This design was run with modified .lib files in place of the original ASAP7 PDK's. Gate delays, capacitances and power were changed (see the excerpt below), so these are not the results of the original ASAP7. The PDK's .lef, .gds and wire RC files are unchanged.

==> config.mk <==
export PLATFORM = asap7
export DESIGN_NAME = imem_host_arbiter
export DESIGN_NICKNAME = d
export VERILOG_FILES = /design/src/rtl/cpu_ctrl_pkg.sv /design/src/rtl/arb_hold_timer.sv /design/src/rtl/imem_host_arbiter.sv
export SDC_FILE = /design/constraint.sdc
export NUM_CORES = 1
export LEC_CHECK = 0
export BUFFER_PORTS_ARGS = -buffer_cell BUFx2_ASAP7_75t_R
export CAP_MARGIN = 5
export CORE_AREA = 1 1 8.3 9.9
export CORNER = WC
export DETAILED_ROUTE_END_ITERATION = 16
export DIE_AREA = 0 0 9.3 10.9
export HOLD_SLACK_MARGIN = 8.0
export PLACE_DENSITY = 0.66
export SLEW_MARGIN = 20
export SYNTH_ARGS = -nofsm -noshare
export SYNTH_HDL_FRONTEND = slang
export SYNTH_SLANG_ARGS = --single-unit
export WC_NLDM_LIB_FILES = /design/modified/asap7sc7p5t_AO_RVT_SS_nldm_211120.lib /design/modified/asap7sc7p5t_INVBUF_RVT_SS_nldm_220122.lib /design/modified/asap7sc7p5t_OA_RVT_SS_nldm_211120.lib /design/modified/asap7sc7p5t_SIMPLE_RVT_SS_nldm_211120.lib /design/modified/asap7sc7p5t_SEQ_RVT_SS_nldm_220123.lib
==> constraint.sdc <==
# times in ps, capacitances in fF
create_clock -name Clk -period 427 [get_ports Clk]
set_input_delay 42.7 -clock Clk [delete_from_list [all_inputs] [get_ports Clk]]
set_output_delay 42.7 -clock Clk [all_outputs]
set_load 0.5 [all_outputs]
==> src/rtl/cpu_ctrl_pkg.sv <==
// Shared controller package: arbiter state encoding, ISA opcode constants
// and the default instruction-memory geometry used across the CPU slice.
package cpu_ctrl_pkg;

  localparam int unsigned ADDR_W_DEF = 8;
  localparam int unsigned DATA_W_DEF = 8;

  // Instruction-memory port arbiter states.
  typedef enum logic [1:0] {
    RUN      = 2'b00,
    DRAIN    = 2'b01,
    HOST_OWN = 2'b10,
    RELEASE  = 2'b11
  } arb_state_t;

  // ISA opcodes (upper nibble of an instruction word).
  typedef logic [3:0] opcode_t;
  localparam opcode_t OP_NOP  = 4'b0000;
  localparam opcode_t OP_HALT = 4'b1111;

  function automatic opcode_t opcode_of(input logic [DATA_W_DEF-1:0] instr);
    return instr[DATA_W_DEF-1 -: 4];
  endfunction

endpackage

==> src/rtl/arb_hold_timer.sv <==
// 4-bit loadable down-counter with zero flag, used by the arbiter to time
// both the drain window and the core-reset pulse.
// Ports:
//   Clk, reset - clock, asynchronous active-high reset (count clears to 0)
//   load       - load load_val (has priority over dec)
//   load_val   - value to load
//   dec        - decrement by one; holds at zero
//   zero       - count is zero
module arb_hold_timer (
  input  logic       Clk,
  input  logic       reset,
  input  logic       load,
  input  logic [3:0] load_val,
  input  logic       dec,
  output logic       zero
);

  logic [3:0] count;

  always_ff @(posedge Clk or posedge reset) begin
    if (reset) begin
      count <= '0;
    end else if (load) begin
      count <= load_val;
    end else if (dec && (count != '0)) begin
      count <= count - 4'd1;
    end
  end

  assign zero = (count == '0);

endmodule

==> src/rtl/imem_host_arbiter.sv <==
// Arbiter sharing the single-port instruction memory between the core fetch
// path and an external host program loader. A host session stalls the core,
// drains in-flight fetches, hands the port to the host, then pulses CoreRst
// so the core restarts from the freshly loaded program.
// Ports:
//   Clk, reset                 - clock, asynchronous active-high reset
//   HostReq/HostWe/HostAddr/HostWData - host session request and access
//   HostGnt, HostRValid        - host owns port / read data valid (registered)
//   PC, FetchEn                - core fetch address and request
//   CoreHold, CoreRst          - core stall and post-session reset (registered)
//   MemEn/MemWe/MemAddr/MemWData - memory port
//   LoadCount                  - saturating count of host writes last session
module imem_host_arbiter
  import cpu_ctrl_pkg::*;
#(
  parameter int unsigned ADDR_W    = ADDR_W_DEF,
  parameter int unsigned DATA_W    = DATA_W_DEF,
  parameter int unsigned DRAIN_CYC = 2,
  parameter int unsigned RST_CYC   = 3
) (
  input  logic              Clk,
  input  logic              reset,
  input  logic              HostReq,
  input  logic              HostWe,
  input  logic [ADDR_W-1:0] HostAddr,
  input  logic [DATA_W-1:0] HostWData,
  output logic              HostGnt,
  output logic              HostRValid,
  input  logic [ADDR_W-1:0] PC,
  input  logic              FetchEn,
  output logic              CoreHold,
  output logic              CoreRst,
  output logic              MemEn,
  output logic              MemWe,
  output logic [ADDR_W-1:0] MemAddr,
  output logic [DATA_W-1:0] MemWData,
  output logic [ADDR_W:0]   LoadCount
);

  localparam logic [3:0] DRAIN_LOAD = 4'(DRAIN_CYC - 1);
  localparam logic [3:0] RST_LOAD   = 4'(RST_CYC - 1);

  arb_state_t state, state_next;

  logic            gnt_next;
  logic            rvalid_next;
  logic            hold_next;
  logic            crst_next;
  logic [ADDR_W:0] count_next;

  logic       tmr_load;
  logic [3:0] tmr_val;
  logic       tmr_dec;
  logic       tmr_zero;

  arb_hold_timer u_tmr (
    .Clk      (Clk),
    .reset    (reset),
    .load     (tmr_load),
    .load_val (tmr_val),
    .dec      (tmr_dec),
    .zero     (tmr_zero)
  );

  always_ff @(posedge Clk or posedge reset) begin
    if (reset) begin
      state      <= RUN;
      HostGnt    <= 1'b0;
      HostRValid <= 1'b0;
      CoreHold   <= 1'b0;
      CoreRst    <= 1'b0;
      LoadCount  <= '0;
    end else begin
      state      <= state_next;
      HostGnt    <= gnt_next;
      HostRValid <= rvalid_next;
      CoreHold   <= hold_next;
      CoreRst    <= crst_next;
      LoadCount  <= count_next;
    end
  end

  // Next-state and registered-output decisions.
  always_comb begin
    state_next  = state;
    gnt_next    = HostGnt;
    rvalid_next = 1'b0;
    hold_next   = CoreHold;
    crst_next   = CoreRst;
    count_next  = LoadCount;
    tmr_load    = 1'b0;
    tmr_val     = '0;
    tmr_dec     = 1'b0;

    case (state)
      RUN: begin
        if (HostReq) begin
          state_next = DRAIN;
          hold_next  = 1'b1;
          tmr_load   = 1'b1;
          tmr_val    = DRAIN_LOAD;
        end
      end

      DRAIN: begin
        if (!HostReq) begin
          // Host gave up before the grant: resume the core untouched.
          state_next = RUN;
          hold_next  = 1'b0;
        end else if (tmr_zero) begin
          state_next = HOST_OWN;
          gnt_next   = 1'b1;
          count_next = '0;
        end else begin
          tmr_dec = 1'b1;
        end
      end

      HOST_OWN: begin
        if (!HostReq) begin
          state_next = RELEASE;
          gnt_next   = 1'b0;
          crst_next  = 1'b1;
          tmr_load   = 1'b1;
          tmr_val    = RST_LOAD;
        end else if (HostWe) begin
          if (LoadCount != '1) begin
            count_next = LoadCount + (ADDR_W + 1)'(1);
          end
        end else begin
          rvalid_next = 1'b1;
        end
      end

      RELEASE: begin
        if (tmr_zero) begin
          state_next = RUN;
          crst_next  = 1'b0;
          hold_next  = 1'b0;
        end else begin
          tmr_dec = 1'b1;
        end
      end

      default: begin
        state_next = RUN;
        gnt_next   = 1'b0;
        hold_next  = 1'b0;
        crst_next  = 1'b0;
      end
    endcase
  end

  // Memory port mux; fetches outside RUN are dropped while the core is held.
  always_comb begin
    MemEn    = 1'b0;
    MemWe    = 1'b0;
    MemAddr  = '0;
    MemWData = '0;
    case (state)
      RUN: begin
        MemEn   = FetchEn;
        MemAddr = PC;
      end
      HOST_OWN: begin
        MemEn    = HostReq;
        MemWe    = HostReq & HostWe;
        MemAddr  = HostAddr;
        MemWData = HostWData;
      end
      default: begin
        MemEn = 1'b0;
      end
    endcase
  end

endmodule

==> asap7_excerpts/config.mk <==
# Some lines of asap7/config.mk
# The design's config.mk overrides what is set with ?=.
export DONT_USE_CELLS          = *x1p*_ASAP7* *xp*_ASAP7*
export DONT_USE_CELLS          += SDF* ICG*
export PLACE_DENSITY ?= 0.60
export MIN_ROUTING_LAYER       ?= M2
export MIN_CLK_ROUTING_LAYER   ?= M4
export MAX_ROUTING_LAYER       ?= M7
==> asap7_excerpts/tech.lef <==
# Some lines of asap7/lef/asap7_tech_1x_201209.lef
LAYER M1
  TYPE ROUTING ;
  DIRECTION VERTICAL ;
  PITCH 0.036 ;
  WIDTH 0.018 ;
END M1
LAYER M2
  TYPE ROUTING ;
  DIRECTION HORIZONTAL ;
  WIDTH 0.018 ;
  PITCH 0.045 0.036 ;
END M2
LAYER M3
  TYPE ROUTING ;
  DIRECTION VERTICAL ;
  PITCH 0.036 ;
  WIDTH 0.018 ;
END M3
LAYER M4
  TYPE ROUTING ;
  DIRECTION HORIZONTAL ;
  PITCH 0.048 ;
  WIDTH 0.024 ;
END M4
LAYER M5
  TYPE ROUTING ;
  DIRECTION VERTICAL ;
  PITCH 0.048 ;
  WIDTH 0.024 ;
END M5
LAYER M6
  TYPE ROUTING ;
  DIRECTION HORIZONTAL ;
  PITCH 0.064 ;
  WIDTH 0.032 ;
END M6
LAYER M7
  TYPE ROUTING ;
  DIRECTION VERTICAL ;
  PITCH 0.064 ;
  WIDTH 0.032 ;
  TYPE ROUTING ;
  DIRECTION VERTICAL ;
END M7
# Some lines of asap7/lef/asap7sc7p5t_28_R_1x_220121a.lef
SITE asap7sc7p5t
  CLASS CORE ;
  SIZE 0.054 BY 0.270 ;
END asap7sc7p5t
==> asap7_excerpts/setRC.tcl <==
# Some lines of asap7/setRC.tcl
# Resistance in kohm and capacitance in fF, per um of wire. Final timing uses extracted values instead.
set_layer_rc -layer M2 -resistance 4.62311E-02 -capacitance 1.84542E-01
set_layer_rc -layer M3 -resistance 3.63251E-02 -capacitance 1.53955E-01
set_layer_rc -layer M4 -resistance 2.03083E-02 -capacitance 1.89434E-01
set_layer_rc -layer M5 -resistance 1.93005E-02 -capacitance 1.71593E-01
set_layer_rc -layer M6 -resistance 1.18619E-02 -capacitance 1.76146E-01
set_layer_rc -layer M7 -resistance 1.25311E-02 -capacitance 1.47030E-01
set_wire_rc -signal -resistance 3.23151E-02 -capacitance 1.73323E-01
set_wire_rc -clock -resistance 5.13971E-02 -capacitance 1.44549E-01
==> asap7_excerpts/modified/cells.lib <==
/* modified .lib (not the original values) */
/* Excerpt of the modified library that the flow read. It holds, for a selection of cell families,
   the type with the most total area after synthesis of the first run. Some cells of the worst setup
   path after layout of the first run are included. Some of that path's arcs have their delay table,
   with only the index points near the path's slews and loads. Of an arc's conditions, only those
   that set its delay on the path are kept. Further tables are examples, with their first few index
   points only. Units and nominal conditions, the same in each file, are given once. Everything else
   is left out. */
/* /design/modified/asap7sc7p5t_AO_RVT_SS_nldm_211120.lib (modified) */
library (asap7sc7p5t_AO_RVT_SS_nldm_211120) {
  delay_model : table_lookup;
  capacitive_load_unit (1,ff);
  leakage_power_unit : "1pW";
  time_unit : "1ps";
  voltage_unit : "1V";
  nom_voltage : 0.63;
  lu_table_template (delay_template_7x7_x1) {
    variable_1 : input_net_transition;
    variable_2 : total_output_net_capacitance;
  }
  power_lut_template (power_template_7x7_x1) {
    variable_1 : input_transition_time;
    variable_2 : total_output_net_capacitance;
  }
  cell (AO21x1_ASAP7_75t_R) {
    area : 0.08748;
    leakage_power () {
      value : 1212.63;
    }
    pin (Y) {
      direction : output;
      function : "(A1 * A2) + (B)";
      timing () {
        related_pin : "B";
        timing_sense : positive_unate;
        timing_type : combinational;
        when : "(!A1 * A2)";
        cell_fall (delay_template_7x7_x1) {
          index_1 ("10, 20, 40");
          index_2 ("0.72, 1.44");
          values ( \
            "31.9054, 36.4345", \
            "34.2027, 38.7431", \
            "38.8153, 43.358" \
          );
        }
      }
      internal_power () {
        related_pin : "B";
        when : "(!A1 * !A2)";
        rise_power (power_template_7x7_x1) {
          index_1 ("5, 10");
          index_2 ("0.72, 1.44, 2.88");
          values ( \
            "0.0800904, 0.0827177, 0.0847256", \
            "0.0777704, 0.0804994, 0.0826971" \
          );
        }
      }
    }
    pin (A1) {
      direction : input;
      capacitance : 0.375589;
    }
    pin (A2) {
      direction : input;
      capacitance : 0.385624;
    }
    pin (B) {
      direction : input;
      capacitance : 0.386273;
    }
  }
}
/* /design/modified/asap7sc7p5t_INVBUF_RVT_SS_nldm_220122.lib (modified) */
library (asap7sc7p5t_INVBUF_RVT_SS_nldm_211120) {
  lu_table_template (delay_template_7x7_x1) {
    variable_1 : input_net_transition;
    variable_2 : total_output_net_capacitance;
  }
  cell (BUFx2_ASAP7_75t_R) {
    area : 0.0729;
    leakage_power () {
      value : 2036.77;
    }
    pin (Y) {
      direction : output;
      function : "A";
      timing () {
        related_pin : "A";
        timing_sense : positive_unate;
        timing_type : combinational;
        cell_fall (delay_template_7x7_x1) {
          index_1 ("10, 20");
          index_2 ("1.44, 2.88, 5.76");
          values ( \
            "33.4501, 38.7308, 47.7491", \
            "37.5726, 42.872, 51.8782" \
          );
        }
      }
    }
    pin (A) {
      direction : input;
      capacitance : 0.46598;
    }
  }
  cell (INVx1_ASAP7_75t_R) {
    area : 0.04374;
    leakage_power () {
      value : 572.798;
    }
    pin (Y) {
      direction : output;
      function : "!A";
      timing () {
        related_pin : "A";
        timing_sense : negative_unate;
        timing_type : combinational;
        cell_rise (delay_template_7x7_x1) {
          index_1 ("5, 10");
          index_2 ("0.72, 1.44");
          values ( \
            "14.1092, 20.7651", \
            "16.6218, 23.3236" \
          );
        }
      }
    }
    pin (A) {
      direction : input;
      capacitance : 0.434075;
    }
  }
}
/* /design/modified/asap7sc7p5t_OA_RVT_SS_nldm_211120.lib (modified) */
library (asap7sc7p5t_OA_RVT_SS_nldm_211120) {
  lu_table_template (delay_template_7x7_x1) {
    variable_1 : input_net_transition;
    variable_2 : total_output_net_capacitance;
  }
  cell (OA21x2_ASAP7_75t_R) {
    area : 0.10206;
    leakage_power () {
      value : 2395.85;
    }
    pin (Y) {
      direction : output;
      function : "(A1 * B) + (A2 * B)";
      timing () {
        related_pin : "A1";
        timing_sense : positive_unate;
        timing_type : combinational;
        cell_rise (delay_template_7x7_x1) {
          index_1 ("5, 10, 20");
          index_2 ("1.44, 2.88, 5.76");
          values ( \
            "29.8953, 35.6395, 45.6653", \
            "31.4111, 37.1632, 47.1923", \
            "34.8289, 40.5536, 50.5903" \
          );
        }
      }
    }
    pin (A1) {
      direction : input;
      capacitance : 0.400144;
    }
    pin (A2) {
      direction : input;
      capacitance : 0.423481;
    }
    pin (B) {
      direction : input;
      capacitance : 0.414654;
    }
  }
}
/* /design/modified/asap7sc7p5t_SIMPLE_RVT_SS_nldm_211120.lib (modified) */
library (asap7sc7p5t_SIMPLE_RVT_SS_nldm_211120) {
  lu_table_template (delay_template_7x7_x1) {
    variable_1 : input_net_transition;
    variable_2 : total_output_net_capacitance;
  }
  power_lut_template (power_template_7x7_x1) {
    variable_1 : input_transition_time;
    variable_2 : total_output_net_capacitance;
  }
  cell (AND2x2_ASAP7_75t_R) {
    area : 0.08748;
    leakage_power () {
      value : 1829.35;
    }
    pin (Y) {
      direction : output;
      function : "(A * B)";
      timing () {
        related_pin : "B";
        timing_sense : positive_unate;
        timing_type : combinational;
        cell_fall (delay_template_7x7_x1) {
          index_1 ("10, 20");
          index_2 ("1.44, 2.88");
          values ( \
            "30.4347, 35.185", \
            "34.0457, 38.7935" \
          );
        }
      }
      internal_power () {
        related_pin : "B";
        rise_power (power_template_7x7_x1) {
          index_1 ("5, 10");
          index_2 ("1.44, 2.88");
          values ( \
            "0.15551, 0.162286", \
            "0.153608, 0.159935" \
          );
        }
      }
    }
    pin (A) {
      direction : input;
      capacitance : 0.366947;
    }
    pin (B) {
      direction : input;
      capacitance : 0.402118;
    }
  }
  cell (NAND2x1_ASAP7_75t_R) {
    area : 0.08748;
    leakage_power () {
      value : 1397.26;
    }
    pin (Y) {
      direction : output;
      function : "(!A) + (!B)";
      timing () {
        related_pin : "A";
        timing_sense : negative_unate;
        timing_type : combinational;
        cell_rise (delay_template_7x7_x1) {
          index_1 ("5, 10");
          index_2 ("0.72, 1.44");
          values ( \
            "20.2289, 26.6432", \
            "22.4509, 28.9203" \
          );
        }
      }
    }
    pin (A) {
      direction : input;
      capacitance : 0.850907;
    }
    pin (B) {
      direction : input;
      capacitance : 0.850488;
    }
  }
  cell (NOR2x1_ASAP7_75t_R) {
    area : 0.08748;
    leakage_power () {
      value : 1447.21;
    }
    pin (Y) {
      direction : output;
      function : "(!A * !B)";
      timing () {
        related_pin : "A";
        timing_sense : negative_unate;
        timing_type : combinational;
        cell_rise (delay_template_7x7_x1) {
          index_1 ("5, 10, 20");
          index_2 ("0.72, 1.44");
          values ( \
            "12.8291, 17.1072", \
            "14.3307, 18.6405", \
            "16.93, 21.2721" \
          );
        }
      }
    }
    pin (A) {
      direction : input;
      capacitance : 0.799174;
    }
    pin (B) {
      direction : input;
      capacitance : 0.812306;
    }
  }
  cell (OR3x1_ASAP7_75t_R) {
    area : 0.08748;
    leakage_power () {
      value : 937.357;
    }
    pin (Y) {
      direction : output;
      function : "(A) + (B) + (C)";
      timing () {
        related_pin : "A";
        timing_sense : positive_unate;
        timing_type : combinational;
        cell_rise (delay_template_7x7_x1) {
          index_1 ("5, 10");
          index_2 ("0.72, 1.44, 2.88");
          values ( \
            "18.4808, 23.1626, 32.134", \
            "20.1562, 24.861, 33.8747" \
          );
        }
      }
    }
    pin (A) {
      direction : input;
      capacitance : 0.444835;
    }
    pin (B) {
      direction : input;
      capacitance : 0.413831;
    }
    pin (C) {
      direction : input;
      capacitance : 0.414253;
    }
  }
  cell (TIEHIx1_ASAP7_75t_R) {
    area : 0.04374;
    leakage_power () {
      value : 1.41065;
    }
    pin (H) {
      direction : output;
      function : "1";
    }
  }
  cell (XNOR2x2_ASAP7_75t_R) {
    area : 0.16038;
    leakage_power () {
      value : 2656.77;
    }
    pin (Y) {
      direction : output;
      function : "(A * B) + (!A * !B)";
      timing () {
        related_pin : "A";
        timing_sense : positive_unate;
        timing_type : combinational;
        when : "B";
        cell_rise (delay_template_7x7_x1) {
          index_1 ("5, 10");
          index_2 ("1.44, 2.88");
          values ( \
            "32.5482, 38.5549", \
            "33.8989, 39.9078" \
          );
        }
      }
    }
    pin (A) {
      direction : input;
      capacitance : 0.721753;
    }
    pin (B) {
      direction : input;
      capacitance : 0.687033;
    }
  }
}
/* /design/modified/asap7sc7p5t_SEQ_RVT_SS_nldm_220123.lib (modified) */
library (asap7sc7p5t_SEQ_RVT_SS_nldm_220123) {
  lu_table_template (delay_template_7x7) {
    variable_1 : input_net_transition;
    variable_2 : total_output_net_capacitance;
  }
  power_lut_template (passive_power_template_7x1) {
    variable_1 : input_transition_time;
  }
  cell (DFFASRHQNx1_ASAP7_75t_R) {
    area : 0.37908;
    leakage_power () {
      value : 3283.6;
    }
    pin (QN) {
      direction : output;
      function : "IQN";
      timing () {
        related_pin : "CLK";
        timing_sense : non_unate;
        timing_type : rising_edge;
        cell_fall (delay_template_7x7) {
          index_1 ("40, 80");
          index_2 ("1.44, 2.88, 5.76");
          values ( \
            "102.134, 116.347, 136.878", \
            "113.186, 127.4, 147.952" \
          );
        }
      }
    }
    pin (CLK) {
      direction : input;
      capacitance : 0.381904;
      internal_power () {
        when : "(!D * !RESETN * !SETN * !QN)";
        rise_power (passive_power_template_7x1) {
          index_1 ("5, 10, 20");
          values ( \
            "0.225004, 0.223338, 0.220698" \
          );
        }
      }
    }
    pin (D) {
      direction : input;
      capacitance : 0.464474;
    }
    pin (RESETN) {
      direction : input;
      capacitance : 0.619542;
    }
    pin (SETN) {
      direction : input;
      capacitance : 0.903241;
    }
    ff (IQN,IQNN) {
      clear : "!SETN";
      clocked_on : "CLK";
      next_state : "!D";
      preset : "!RESETN";
    }
  }
}
The following results are with the modified .lib, not the original.
==> Word-level counts from Yosys, hierarchy flattened <==
Cells that the tools add are included.
W data, S select, Z words.
{ "classes": {"n_addsub": 2, "multipliers": 0, "n_div": 0, "order_cmp": 0, "eq_ne": 14, "shifts": 0, "mux": 39, "bitwise": 1, "reduce_logical": 13} }
{ "op_table": {"columns": ["operator", "n"], "rows": [
  ["$mux W9", 5],
  ["$ne A2 B2 Y1 const B", 9],
  ["$pmux W9 S2", 1],
  ["$pmux W8 S2", 1],
  ["$mux W1", 15],
  ["$mux W2", 6],
  ["$reduce_and A4 Y1", 3],
  ["$pmux W1 S2", 5],
  ["$add A9 B1 Y9 const B", 1],
  ["$ne A9 B9 Y1 const B", 1],
  ["$mux W4", 2],
  ["$mux W8", 1],
  ["$pmux W2 S4", 1],
  ["$reduce_and A6 Y1", 1],
  ["$reduce_bool A2 Y1", 3],
  ["$eq A2 B2 Y1 const B", 2],
  ["$logic_not A4 Y1", 1],
  ["$pmux W2 S2", 1],
  ["$reduce_bool A4 Y1", 1],
  ["$sub A4 B1 Y4 const B", 1],
  ["$ne A3 B3 Y1 const B", 1],
  ["$pmux W1 S3", 1],
  ["$reduce_and A3 Y1", 1],
  ["$reduce_bool A3 Y1", 1],
  ["4 further kinds", 4]
]} }
{ "word_totals": {"reg_bits": 19, "latchBits": 0, "ram_bits": 0, "mem_bits_ro": 0, "in_bits": 29, "output_inout_bits": 31, "word_cells": 76, "mem_count": 0} }

==> Depth between registers and ports, before layout <==
Gate-level depths: netlist of the first run.
{ "logic_depth": {"ltp_word": 7, "mapped_depth": 6, "mapped_depth_nobuf": 4} }

==> Cells and area by module <==
A second synthesis of the first run with hierarchy kept.
{ "unflattened": {"cells_unflattened": 180, "area_unflattened_um2": 21.637} }
{ "modules_own_cells": {"columns": ["mod", "n_inst", "cells_each", "area_each_um2", "seq_area_each_um2"], "rows": [
  ["imem_host_arbiter", 1, 151, 17.569, 5.686],
  ["arb_hold_timer", 1, 29, 4.068, 1.516]
]} }

==> Worst setup path before layout of the first run <==
Ideal clock, no wire load.
{ "synth_timing": {"path_kind": "flip-flop to flip-flop", "startpoint": "reg LoadCount[5]", "endpoint": "reg LoadCount[3]", "setup_time_ps": 32.8, "arrival_time_ps": 361.9, "required_time_ps": 394.2, "setup_slack_ps": 32.2, "path_stages_with_launch": 6, "path_buffers": 1, "synth_period_minus_slack_ps": 394.8, "cell_sequence": "DFFASRHQNx1 > OR5x1 > OR3x2 > AOI21x1 > AO221x1 > BUFx6f"} }
{ "synth_between": {"elab_chain_len": 3} }
{ "synth_lines": {"columns": ["element", "line", "rtl"], "rows": [
  ["start: declaration", "imem_host_arbiter.sv:37", "output logic [ADDR_W:0] LoadCount"],
  ["start signal: assignment", "imem_host_arbiter.sv:79", "LoadCount <= count_next;"],
  ["$ne A9 B9 Y1", "imem_host_arbiter.sv:127", "if (LoadCount != '1) begin"],
  ["$ne A2 B2 Y1 (no line)", null, null],
  ["$reduce_and A6 Y1 (no line)", null, null]
]} }
Every way passes these cells.
A chain may end at the register's enable or synchronous reset.

==> Final worst setup path of the first run <==
{ "layout_timing": {"startpoint": "reg state[1]", "endpoint": "out MemAddr[6]"} }
{ "layout_between": {"elab_chain_len": 2, "elab_cells_between_ends": 3, "cone_classes": "1 x eq/ne; 1 x mux; 1 x reduce/logical"} }
{ "layout_lines": {"columns": ["element", "line", "rtl"], "rows": [
  ["start: declaration", "imem_host_arbiter.sv:43", "arb_state_t state, state_next;"],
  ["start signal: assignment", "imem_host_arbiter.sv:74", "state <= state_next;"],
  ["$eq A2 B2 Y1 or $logic_not A2 Y1 (tied branches)", "imem_host_arbiter.sv:160", "case (state)"],
  ["$pmux W8 S2 *", "imem_host_arbiter.sv:160", null],
  ["end: declaration", "imem_host_arbiter.sv:35", "output logic [ADDR_W-1:0] MemAddr,"]
]} }
Mark *: on every way between the ends. The rest lies on a longest branch, timed or not.

==> Use of the excerpt's cells after synthesis of the first run <==
{ "synth_cells_by_type": {"columns": ["lib_cell", "n", "total_area_um2"], "rows": [
  ["DFFASRHQNx1", 19, 7.203],
  ["AND2x2", 22, 1.925],
  ["AO21x1", 20, 1.750],
  ["BUFx2", 14, 1.021],
  ["INVx1", 18, 0.787],
  ["NOR2x1", 7, 0.612],
  ["OA21x2", 5, 0.510],
  ["NAND2x1", 5, 0.437],
  ["OR3x1", 5, 0.437],
  ["XNOR2x2", 1, 0.160],
  ["TIEHIx1", 1, 0.044],
  ["types not in the excerpt (21)", 58, 6.517],
  ["all cells", 175, 21.403]
]} }

==> Cell delays on the worst setup path of the routed design of the first run <==
With extracted wires. A load is pins plus wire; the timer also models wire resistance, so a delay can differ from the table's value at that load.
{ "layout_path_start": {"path_kind": "flip-flop to output port", "launch_clock_arrival_ps": 76.3} }
{ "layout_path_arcs": {"columns": ["lib_cell", "arc", "edges", "wire_delay_in_ps", "input_slew_ps", "load_cap_fF", "arc_delay_ps", "out_arrival_ps"], "rows": [
  ["DFFASRHQNx1", "CLK -> QN", "rise -> fall", 0.0, 57.7, 2.65, 118.9, 195.2],
  ["BUFx6f", "A -> Y", "fall -> fall", 0.2, 58.2, 5.76, 49.4, 244.8],
  ["AND2x2", "A -> Y", "fall -> fall", 1.6, 22.3, 0.47, 32.9, 279.2],
  ["AO21x1", "B -> Y", "fall -> fall", 0.0, 10.9, 0.53, 30.9, 310.2],
  ["AND2x2", "B -> Y", "fall -> fall", 0.0, 13.3, 0.50, 28.5, 338.7],
  ["BUFx2", "A -> Y", "fall -> fall", 0.0, 13.0, 0.92, 32.7, 371.5]
]} }
{ "layout_capture": {"arrival_time_ps": 371.6, "required_time_ps": 384.3, "setup_slack_ps": 12.7} }

The following results are with the modified .lib, not the original.
==> results of run 1 <==
[how the worst max path moves through the flow]
stage,slack (ps),to,cells past startpoint,from
2_1_floorplan,32,LoadCount[3]$_DFFE_PP0P_,5,LoadCount[5]$_DFFE_PP0P_
3_3_place_gp,36,LoadCount[2]$_DFFE_PP0P_,4,LoadCount[7]$_DFFE_PP0P_
3_5_place_dp,30,LoadCount[2]$_DFFE_PP0P_,4,LoadCount[7]$_DFFE_PP0P_
4_1_cts,6,MemAddr[6],5,state[1]$_DFFE_PP0P_
5_1_grt,-5,MemAddr[3],5,state[1]$_DFFE_PP0P_
6_report,13,MemAddr[6],5,state[1]$_DFFE_PP0P_
[cells in the mapped netlist, types with 3 or more instances]
master / n
INVx1: 18
BUFx2: 14
AND3x1: 17
NOR2x1: 7
OA211x2: 4
AND4x1: 3
DFFASRHQNx1: 19
OR3x1: 5
INVx2: 3
OA21x2: 5
NAND2x1: 5
BUFx6f: 3
AND2x2: 22
OAI21x1: 3
AO21x1: 20
[report_power, final]
| part | switching, mW | internal [mW] |
|---|---|---|
| logic | 0.0597 | 0.0898 |
| clock network | 0.0125 | 0.00621 |
| registers | 0.0109 | 0.0539 |
[what timing repair did]
action                                  CTS  global route
endpoints found under the setup margin    9             9
gates cloned                              0             1
hold buffers                              2             0
setup buffers                             0             1
hold endpoints to repair                  1             0
gates resized for setup                   2             3
[through the flow]
step	total power, mW	hold WS [ps]	utilization
CTS	0.231	8.54	0.446
global route	0.245	9.86	0.449
detailed placement	0.212	67.6	0.438
finish	0.233	7.43	0.449
global placement	0.211	67.9	0.438
floorplan	0.183	34.5	-
[sequential cells by signal, summed over array words and instances, names as in the netlist]
register	flops
CoreHold	1
LoadCount	9
HostRValid	1
u_tmr.count	4
HostGnt	1
state	2
CoreRst	1
[logic make-up after synthesis]
| logic type | share of synthesized area |
|---|---|
| and+or+nand+nor | 0.298 |
| buffers and inverters | 0.124 |
| xor gates and xnor gates | 0.00749 |
| DFF | 0.337 |
| AOI/OAI and AO/OA | 0.232 |
| other | 0.00204 |
[worst max-delay path: stages, from the launching register on]
cell         delay [ps]
DFFASRHQNx1         119
BUFx6f               49
AND2x2               33
AO21x1               31
AND2x2               29
BUFx2                33
[layer usage]
metal  part of all wire  vias up
M7                    0        -
M6                    0        0
M5                0.089        0
M4                0.081       48
M3                 0.50       92
M2                 0.33      963
M1                    -      723
[area by class of cell]
cell class                      instances  area (um2)
Clock buffer                            3       0.219
Clock inverter                          1      0.0729
Fill cell                             358        34.4
Inverter                               21       0.962
Multi-Input combinational cell        115        11.5
Sequential cell                        19        7.20
Tap cell                               64        1.87
Tie cell                               19       0.831
Timing Repair Buffer                   71        5.42
==> flow_summary.yaml, run 1 <==
clock_tree:
  cts.clk_slew.worst_paths_ps: 58
  clock_latency_ps: 77
  numCtsBuffers: 3
  clock_path_buffers: 2
  htree_num_levels: 1
  cts_tree: "done"
  clock_sinks: 19
  cts_root_buf: "BUFx2"
worst_setup_path:
  path_class: "register to output port"
  reg2reg_depth: 4
  critPathLaunchType: "register"
  crit_fanout: 11
  cp.arrival_ps: 372
  r2r-start: "LoadCount[7]$_DFFE_PP0P_"
  endpoint_kind: "output port"
  r2r_end: "LoadCount[2]$_DFFE_PP0P_"
  rrSetupSlack_ps: 26
  cp_data_required_time_ps: 384
sta:
  final.setup.worst_slack_ps: 12.7
  skew_ps: 6.19
  fmax_mhz: 2410
  finalCriticalPeriod_ps: 414
  rsz0062_at_grt: "yes"
  maxSlewHeadroom: 0.629
  maxSlewViolCount: 0
  setup_viol: 0
  worst_pin_slew_ps: 119
  hold_viol: 0
  min_period_over_period: 0.970
  setup-tns-final_ps: 0
route:
  dr.pass1.iters: 3
  drt-total-wl_um: 494
  wl_m2_um: 161
  wl_m3_um: 248
  vias: 1826
  drc: 0
  m4_length_um: 40
  ant_nets: 0
  initialDrtViolationCount: 18
  routedWlPerCell_um: 1.58
  detail_route.vias_per_cell: 5.83
global_routing:
  grt_start_max_net_pins: 26
  grt_pass1_vias: 1765
  top_usage_layer: "M3"
  use_m4: 0.0197
  grt_overflow: 0
  use_m3: 0.123
  grtUsageTotal: 0.0595
  grtUsagem2: 0.115
  grt_pass1_wl_um: 793
floorplanning:
  dieWidth_um: 9.30
  initial_utilization: 0.342
  io_pins: 60
  die_area_um2: 101
  core_um2: 62.5
  fp-row-count: 32
  die_h_um: 10.9
synth:
  synth.area.top_cells: "DFFASRHQNx1 34%, AND2x2 9.0%, AO21x1 8.2%"
  synth_top_area_cell: "DFFASRHQNx1"
  synth.avg_cell_area_um2: 0.122
  synth.distinct_cells: 32
  synth_warnings: 1
  synth.top_cell.area_share: 0.337
  ys_ff_latch: 19
  ys_async_sr_fraction: 1.00
  synth-main-ff-cell: "DFFASRHQNx1"
  syn_area_um2: 21.4
  seq_area_frac_synth: 0.337
  netlist_instances: 175
pwr:
  p_leak_nw: 282
  ir_drop_uv: 1890
  power.density_mw_per_mm2: 8310
final_layout:
  stdcell_count: 313
  final_cell_mix: "65 x BUFx2, 22 x AND2x2, 20 x AO21x1"
  final_cell_area_um2: 28.1
  drive_above_1_share: 0.486
  antenna_cells: 0
  syn_to_final_growth_pct: 31.3
  nNetsFinal: 279
  final_common_cell: "BUFx2"
place:
  dp_slack_ps: 30.4
  place_area_um2: 27.4
  placedCellCount: 305
  place_hpwl_um: 384
  io_buffers: 59
  gp_congestion: 0.520
hold_path:
  hold_path_class: "primary input to asynchronous set/reset pin"
status:
  status: "finished clean"
job:
  max_cap_violations: 0
Note: power is estimated with default switching activity, not from simulation.
==> run 2, diff against run 1 <==
CORE_AREA = 1 1 8.3 10   (was 1 1 8.3 9.9)
DIE_AREA = 0 0 9.3 11   (was 0 0 9.3 10.9)
SYNTH_HIERARCHICAL = 1   (was default)
SYNTH_MINIMUM_KEEP_SIZE = 0   (was default)
The following results are with the modified .lib, not the original.
==> flow_summary.yaml, run 2 <==
worst_setup_path:
  reg2reg_depth: 6
  crit_start: "state[1]$_DFFE_PP0P_"
  path_class: "register to output port"
  r2r_end: "LoadCount[3]$_DFFE_PP0P_"
  rrSetupSlack_ps: 30
  crit_fanout: 15
  cp.arrival_ps: 372
  r2r-start: "state[1]$_DFFE_PP0P_"
  endpoint_kind: "output port"
  critPathLaunchType: "register"
  endpoint: "MemEn"
  cp_data_required_time_ps: 384
place:
  io_buffers: 59
  place_area_um2: 28.8
  dp_slack_ps: 41.5
  place_hpwl_um: 379
  gp_congestion: 0.534
  placedCellCount: 325
floorplanning:
  die_area_um2: 102
  die_h_um: 11
  fp-row-count: 33
  io_pins: 60
  dieWidth_um: 9.30
  core_um2: 64.5
  initial_utilization: 0.336
global_routing:
  grt_pass1_wl_um: 776
  grtUsageTotal: 0.0569
  grt_pass1_vias: 1709
  grt_start_max_net_pins: 18
  grt_overflow: 0
pwr:
  power.density_mw_per_mm2: 9590
  ir_drop_uv: 2190
  p_leak_nw: 305
  power_mw: 0.284
final_layout:
  nNetsFinal: 299
  largest_reg_flops: 9
  final_cell_area_um2: 29.7
  antenna_cells: 0
  regMostFlops: "LoadCount"
  drive_above_1_share: 0.487
  fillers: 356
  stdcell_count: 335
  largestRegisters: "LoadCount x9, u_tmr/count x4, state x2"
  syn_to_final_growth_pct: 37.1
  final_common_cell: "BUFx2"
  final_cell_mix: "65 x BUFx2, 22 x BUFx3, 20 x AND2x2, 20 x AO21x1"
synth:
  ys_async_sr_fraction: 1.00
  synth-main-ff-cell: "DFFASRHQNx1"
  synth.top_cell.area_share: 0.333
  synth_top_area_cell: "DFFASRHQNx1"
  ys_top_cells_by_count: "20 x AND2x2, 20 x AO21x1, 20 x INVx1"
  ys_ff_latch: 19
  netlist_instances: 180
  syn_area_um2: 21.6
  synth.avg_cell_area_um2: 0.120
  seq_area_frac_synth: 0.333
  synth_warnings: 33
  synth.area.top_cells: "DFFASRHQNx1 33%, AND2x2 8.1%, AO21x1 8.1%"
  synth.distinct_cells: 31
route:
  drc: 0
  routedWlPerCell_um: 1.39
  initialDrtViolationCount: 28
  vias: 1855
  dr.pass1.iters: 2
  detail_route.vias_per_cell: 5.54
  ant_nets: 0
  drt-total-wl_um: 464
clock_tree:
  cts_root_buf: "BUFx2"
  cts_tree: "done"
  htree_num_levels: 1
  numCtsBuffers: 3
  cts.clk_slew.worst_paths_ps: 54
  clock_sinks: 19
  clock_path_buffers: 2
  clock_latency_ps: 77
sta:
  hold_viol: 0
  finalCriticalPeriod_ps: 415
  rsz0062_at_grt: "yes"
  setup_viol: 0
  maxSlewViolCount: 0
  hold_ws_ps: 19.7
  maxSlewHeadroom: 0.750
  min_period_over_period: 0.972
  skew_ps: 7.17
  worst_pin_slew_ps: 80.1
  fmax_mhz: 2410
  final.setup.worst_slack_ps: 11.9
job:
  max_cap_violations: 0
status:
  status: "finished clean"
hold_path:
  hold_path_class: "primary input to register"
[run 2: cell count changes after synthesis, moves of 3 or more]
cell     before  now
OA21x2        5    2
OR4x1         2    5
OR2x2         2    5
AND3x1       17   14
AOI21x1       2    6
OAI21x1       3    6
[run 2: routing by layer]
metal / wire (um) / up-vias / global-route usage
M7: 0 / - / 0
M6: 0 / 0 / 0
M5: 10 / 0 / 0.0135
M4: 43 / 17 / 0.0151
M3: 211 / 91 / 0.109
M2: 199 / 995 / 0.139
M1: - / 752 / -
[run 2: worst min path at each step]
stage,start,endpoint,depth (start not counted)
CTS,HostReq,state[0]$_DFFE_PP0P_,3
detailed placement,reset,u_tmr/count[3]$_DFFE_PP0P_,2
global route,HostReq,state[0]$_DFFE_PP0P_,3
finish,HostReq,state[0]$_DFFE_PP0P_,3
global placement,reset,u_tmr/count[3]$_DFFE_PP0P_,2
floorplan,reset,u_tmr/count[0]$_DFFE_PP0P_,1
[run 2: where the power goes]
part / internal [mW] / switching, mW / total [mW] / leakage, nW
combinational: 0.111 / 0.0728 / 0.184 / 267
clock: 0.00620 / 0.0119 / 0.0181 / 3.91
sequential: 0.0687 / 0.0140 / 0.0827 / 34.3
[run 2: timing repair]
action / CTS / global route
resized for setup: 0 / 2
pin swaps: 0 / 1
hold buffers: 4 / 0
endpoints found under the setup margin: 17 / 11
setup buffers: 1 / 1
gates cloned: 0 / 0
hold endpoints to repair: 7 / 0
[run 2: final cells by class]
type | instances | area (um2) | share of cell area
clock inverter | 1 | 0.0729 | 0.00246
tap | 66 | 1.92 | 0.0649
tie | 21 | 0.919 | 0.0310
timing repair buffer | 85 | 6.59 | 0.222
sequential | 19 | 7.20 | 0.243
inverter | 26 | 1.27 | 0.0428
multi-input combinational | 114 | 11.5 | 0.386
clock buffer | 3 | 0.219 | 0.00737
[run 2: critical path, cell delays in order, from the launching register on]
cell	delay, ps
DFFASRHQNx1	109
BUFx3	58
AND2x2	39
AO21x1	30
AND2x2	28
BUFx2	32
[run 2: per-stage QoR]
stage          TNS [ps]  utilization
2_1_floorplan      -124            -
3_3_place_gp          0        0.447
3_5_place_dp          0        0.447
4_1_cts               0        0.457
5_1_grt           -38.7        0.460
6_report              0        0.460
[run 2: cell families (layout without fill, tap and decap cells)]
kind of cell,count (synthesis),after routing,share of synthesized area
flip-flops,19,19,0.333
AND/OR/NAND/NOR,68,68,0.288
AO/OA/AOI/OAI,46,46,0.241
buffers and inverters,44,115,0.131
other,3,21,0.00606
==> run 3, diff against run 2 <==
clock period = 515 ps   (was 427 ps; I/O delays follow)
The following results are with the modified .lib, not the original.
==> flow_summary.yaml, run 3 (synthesis gave the netlist of run 2 again) <==
pwr:
  p_sw_mw: 0.0792
  pwr-share-seq: 0.322
  power.density_mw_per_mm2: 7860
  ir_drop_uv: 1520
  p_leak_nw: 268
  power_switching_share: 0.358
  comb_power_share: 0.614
  clkPwrFrac: 0.064
  intPower_mw: 0.142
final_layout:
  seq_area_um2: 7.20
  largestRegisters: "LoadCount x9, u_tmr/count x4, state x2"
  drive_above_1_share: 0.447
  regMostFlops: "LoadCount"
  nNetsFinal: 283
  largest_reg_flops: 9
  final_cell_area_um2: 28.1
  final_common_cell: "BUFx2"
  syn_to_final_growth_pct: 30.1
  antenna_cells: 0
  final_cell_mix: "65 x BUFx2, 21 x INVx1, 20 x AND2x2, 20 x AO21x1"
  multi_input_area_um2: 11.5
  fillers: 382
floorplanning:
  io_pins: 60
  die_area_um2: 102
  die_h_um: 11
  core_um2: 64.5
  initial_utilization: 0.336
  fp-row-count: 33
  dieWidth_um: 9.30
route:
  routedWlPerCell_um: 1.48
  drc: 0
  dr.pass1.iters: 2
  vias: 1782
  detail_route.vias_per_cell: 5.59
  drt-total-wl_um: 473
  initialDrtViolationCount: 27
  ant_nets: 0
worst_setup_path:
  slowest_delay_ps: 109
  r2r-start: "u_tmr/count[1]$_DFFE_PP0P_"
  endpoint_kind: "register"
  crit_family: "simple AND/OR/NAND/NOR gates"
  path_class: "register to register"
  rrSetupSlack_ps: 52
  crit_buf_inv: 1
  cp.arrival_ps: 510
  cp_slowest_cell: "DFFASRHQNx1"
  crit_fanout: 6
  cp_data_required_time_ps: 562
  r2r_end: "LoadCount[6]$_DFFE_PP0P_"
  reg2reg_depth: 6
  critPathLaunchType: "register"
  cp_cell_sequence: "AND4x1, INVx1, OA31x2, AO21x1, OR5x1, NAND2x1"
place:
  place_area_um2: 27.6
  gp_congestion: 0.523
  io_buffers: 59
  place_hpwl_um: 379
clock_tree:
  cts_tree: "done"
  cts_root_buf: "BUFx2"
  numCtsBuffers: 3
  cts_resized: 0
  clock_latency_ps: 75
  cts.clk_slew.worst_paths_ps: 53
  htree_num_levels: 1
  clock_sinks: 19
  clock_path_buffers: 2
global_routing:
  grtUsageTotal: 0.0578
  grt_pass1_wl_um: 784
  grt_start_max_net_pins: 23
  grt_pass1_vias: 1791
  grt_overflow: 0
sta:
  maxSlewHeadroom: 0.716
  finalCriticalPeriod_ps: 463
  hold_viol: 0
  worst_pin_slew_ps: 90.8
  min_period_over_period: 0.898
  rsz0062_at_grt: "no"
  maxSlewViolCount: 0
  setup_viol: 0
  setup-tns-final_ps: 0
  skew_ps: 6.39
  fmax_mhz: 2160
status:
  status: "finished clean"
hold_path:
  hold_path_class: "primary input to asynchronous set/reset pin"
job:
  max_cap_violations: 0
-- run 3: cell types whose count changed in the layout (fill, tap and decap cells not counted) --
cell	before	now
BUFx3	22	7
BUFx6f	1	0
INVx1	19	21
INVx3	3	1
-- run 3: area by class of cell --
class                      instances  share of cell area
multi-input combinational        114               0.407
sequential                        19               0.256
timing repair buffer              69               0.182
tap                               66              0.0684
inverter                          26              0.0440
tie                               21              0.0326
clock buffer                       3             0.00777
clock inverter                     1             0.00155
-- run 3: how the worst max path moves through the flow --
stage | start | endpoint | slack (ps) | cells after the start
floorplan | u_tmr/count[0]$_DFFE_PP0P_ | LoadCount[1]$_DFFE_PP0P_ | 39 | 9
global placement | u_tmr/count[3]$_DFFE_PP0P_ | LoadCount[6]$_DFFE_PP0P_ | 66 | 6
detailed placement | u_tmr/count[3]$_DFFE_PP0P_ | LoadCount[1]$_DFFE_PP0P_ | 61 | 6
CTS | state[1]$_DFFE_PP0P_ | MemEn | 14 | 5
global route | u_tmr/count[3]$_DFFE_PP0P_ | LoadCount[1]$_DFFE_PP0P_ | 37 | 6
finish | u_tmr/count[1]$_DFFE_PP0P_ | LoadCount[6]$_DFFE_PP0P_ | 52 | 6
-- run 3: power by group through the flow --
stage / clock (mW) / combinational [mW] / sequential (mW)
after floorplan: 0 / 0.114 / 0.0718
after global placement: 0 / 0.133 / 0.0735
after detailed placement: 0 / 0.134 / 0.0741
after CTS: 0.0146 / 0.135 / 0.0729
after global routing: 0.0158 / 0.145 / 0.0728
final: 0.0141 / 0.136 / 0.0713
-- run 3: through the flow --
step | hold slack [ps] | std cells | util | setup WS, ps | total power, mW
6_report | 17.8 | 319 | 0.436 | 52.4 | 0.221
5_1_grt | 14.4 | 319 | 0.436 | 36.8 | 0.233
4_1_cts | 10.7 | 317 | 0.434 | 13.6 | 0.222
3_5_place_dp | 80.4 | 311 | 0.428 | 61.3 | 0.208
3_3_place_gp | 78.8 | 311 | 0.428 | 66.1 | 0.207
2_1_floorplan | 40.4 | 198 | - | 38.9 | 0.186
-- run 3: timing repair --
| item | 4_1_cts | 5_1_grt |
|---|---|---|
| setup buffers | 0 | 1 |
| endpoints found under the hold margin | 5 | 1 |
| endpoints found under the setup margin | 0 | 9 |
| hold buffers | 2 | 1 |
-- run 3: worst reg2reg max path, stage delays in order (launching register included) --
cell         delay [ps]
DFFASRHQNx1         109
AND4x1               80
INVx1                48
OA31x2               51
AO21x1               48
OR5x1                76
NAND2x1              24
-- run 3: layer usage --
layer / wire (um) / vias up / share of wire / global-route usage
M4: 32 / 47 / 0.068 / 0.0179
M3: 238 / 82 / 0.50 / 0.118
M7: 0 / - / 0 / 0
M2: 164 / 933 / 0.35 / 0.118
M1: - / 720 / - / -
M5: 38 / 0 / 0.080 / 0.0278
M6: 0 / 0 / 0 / 0
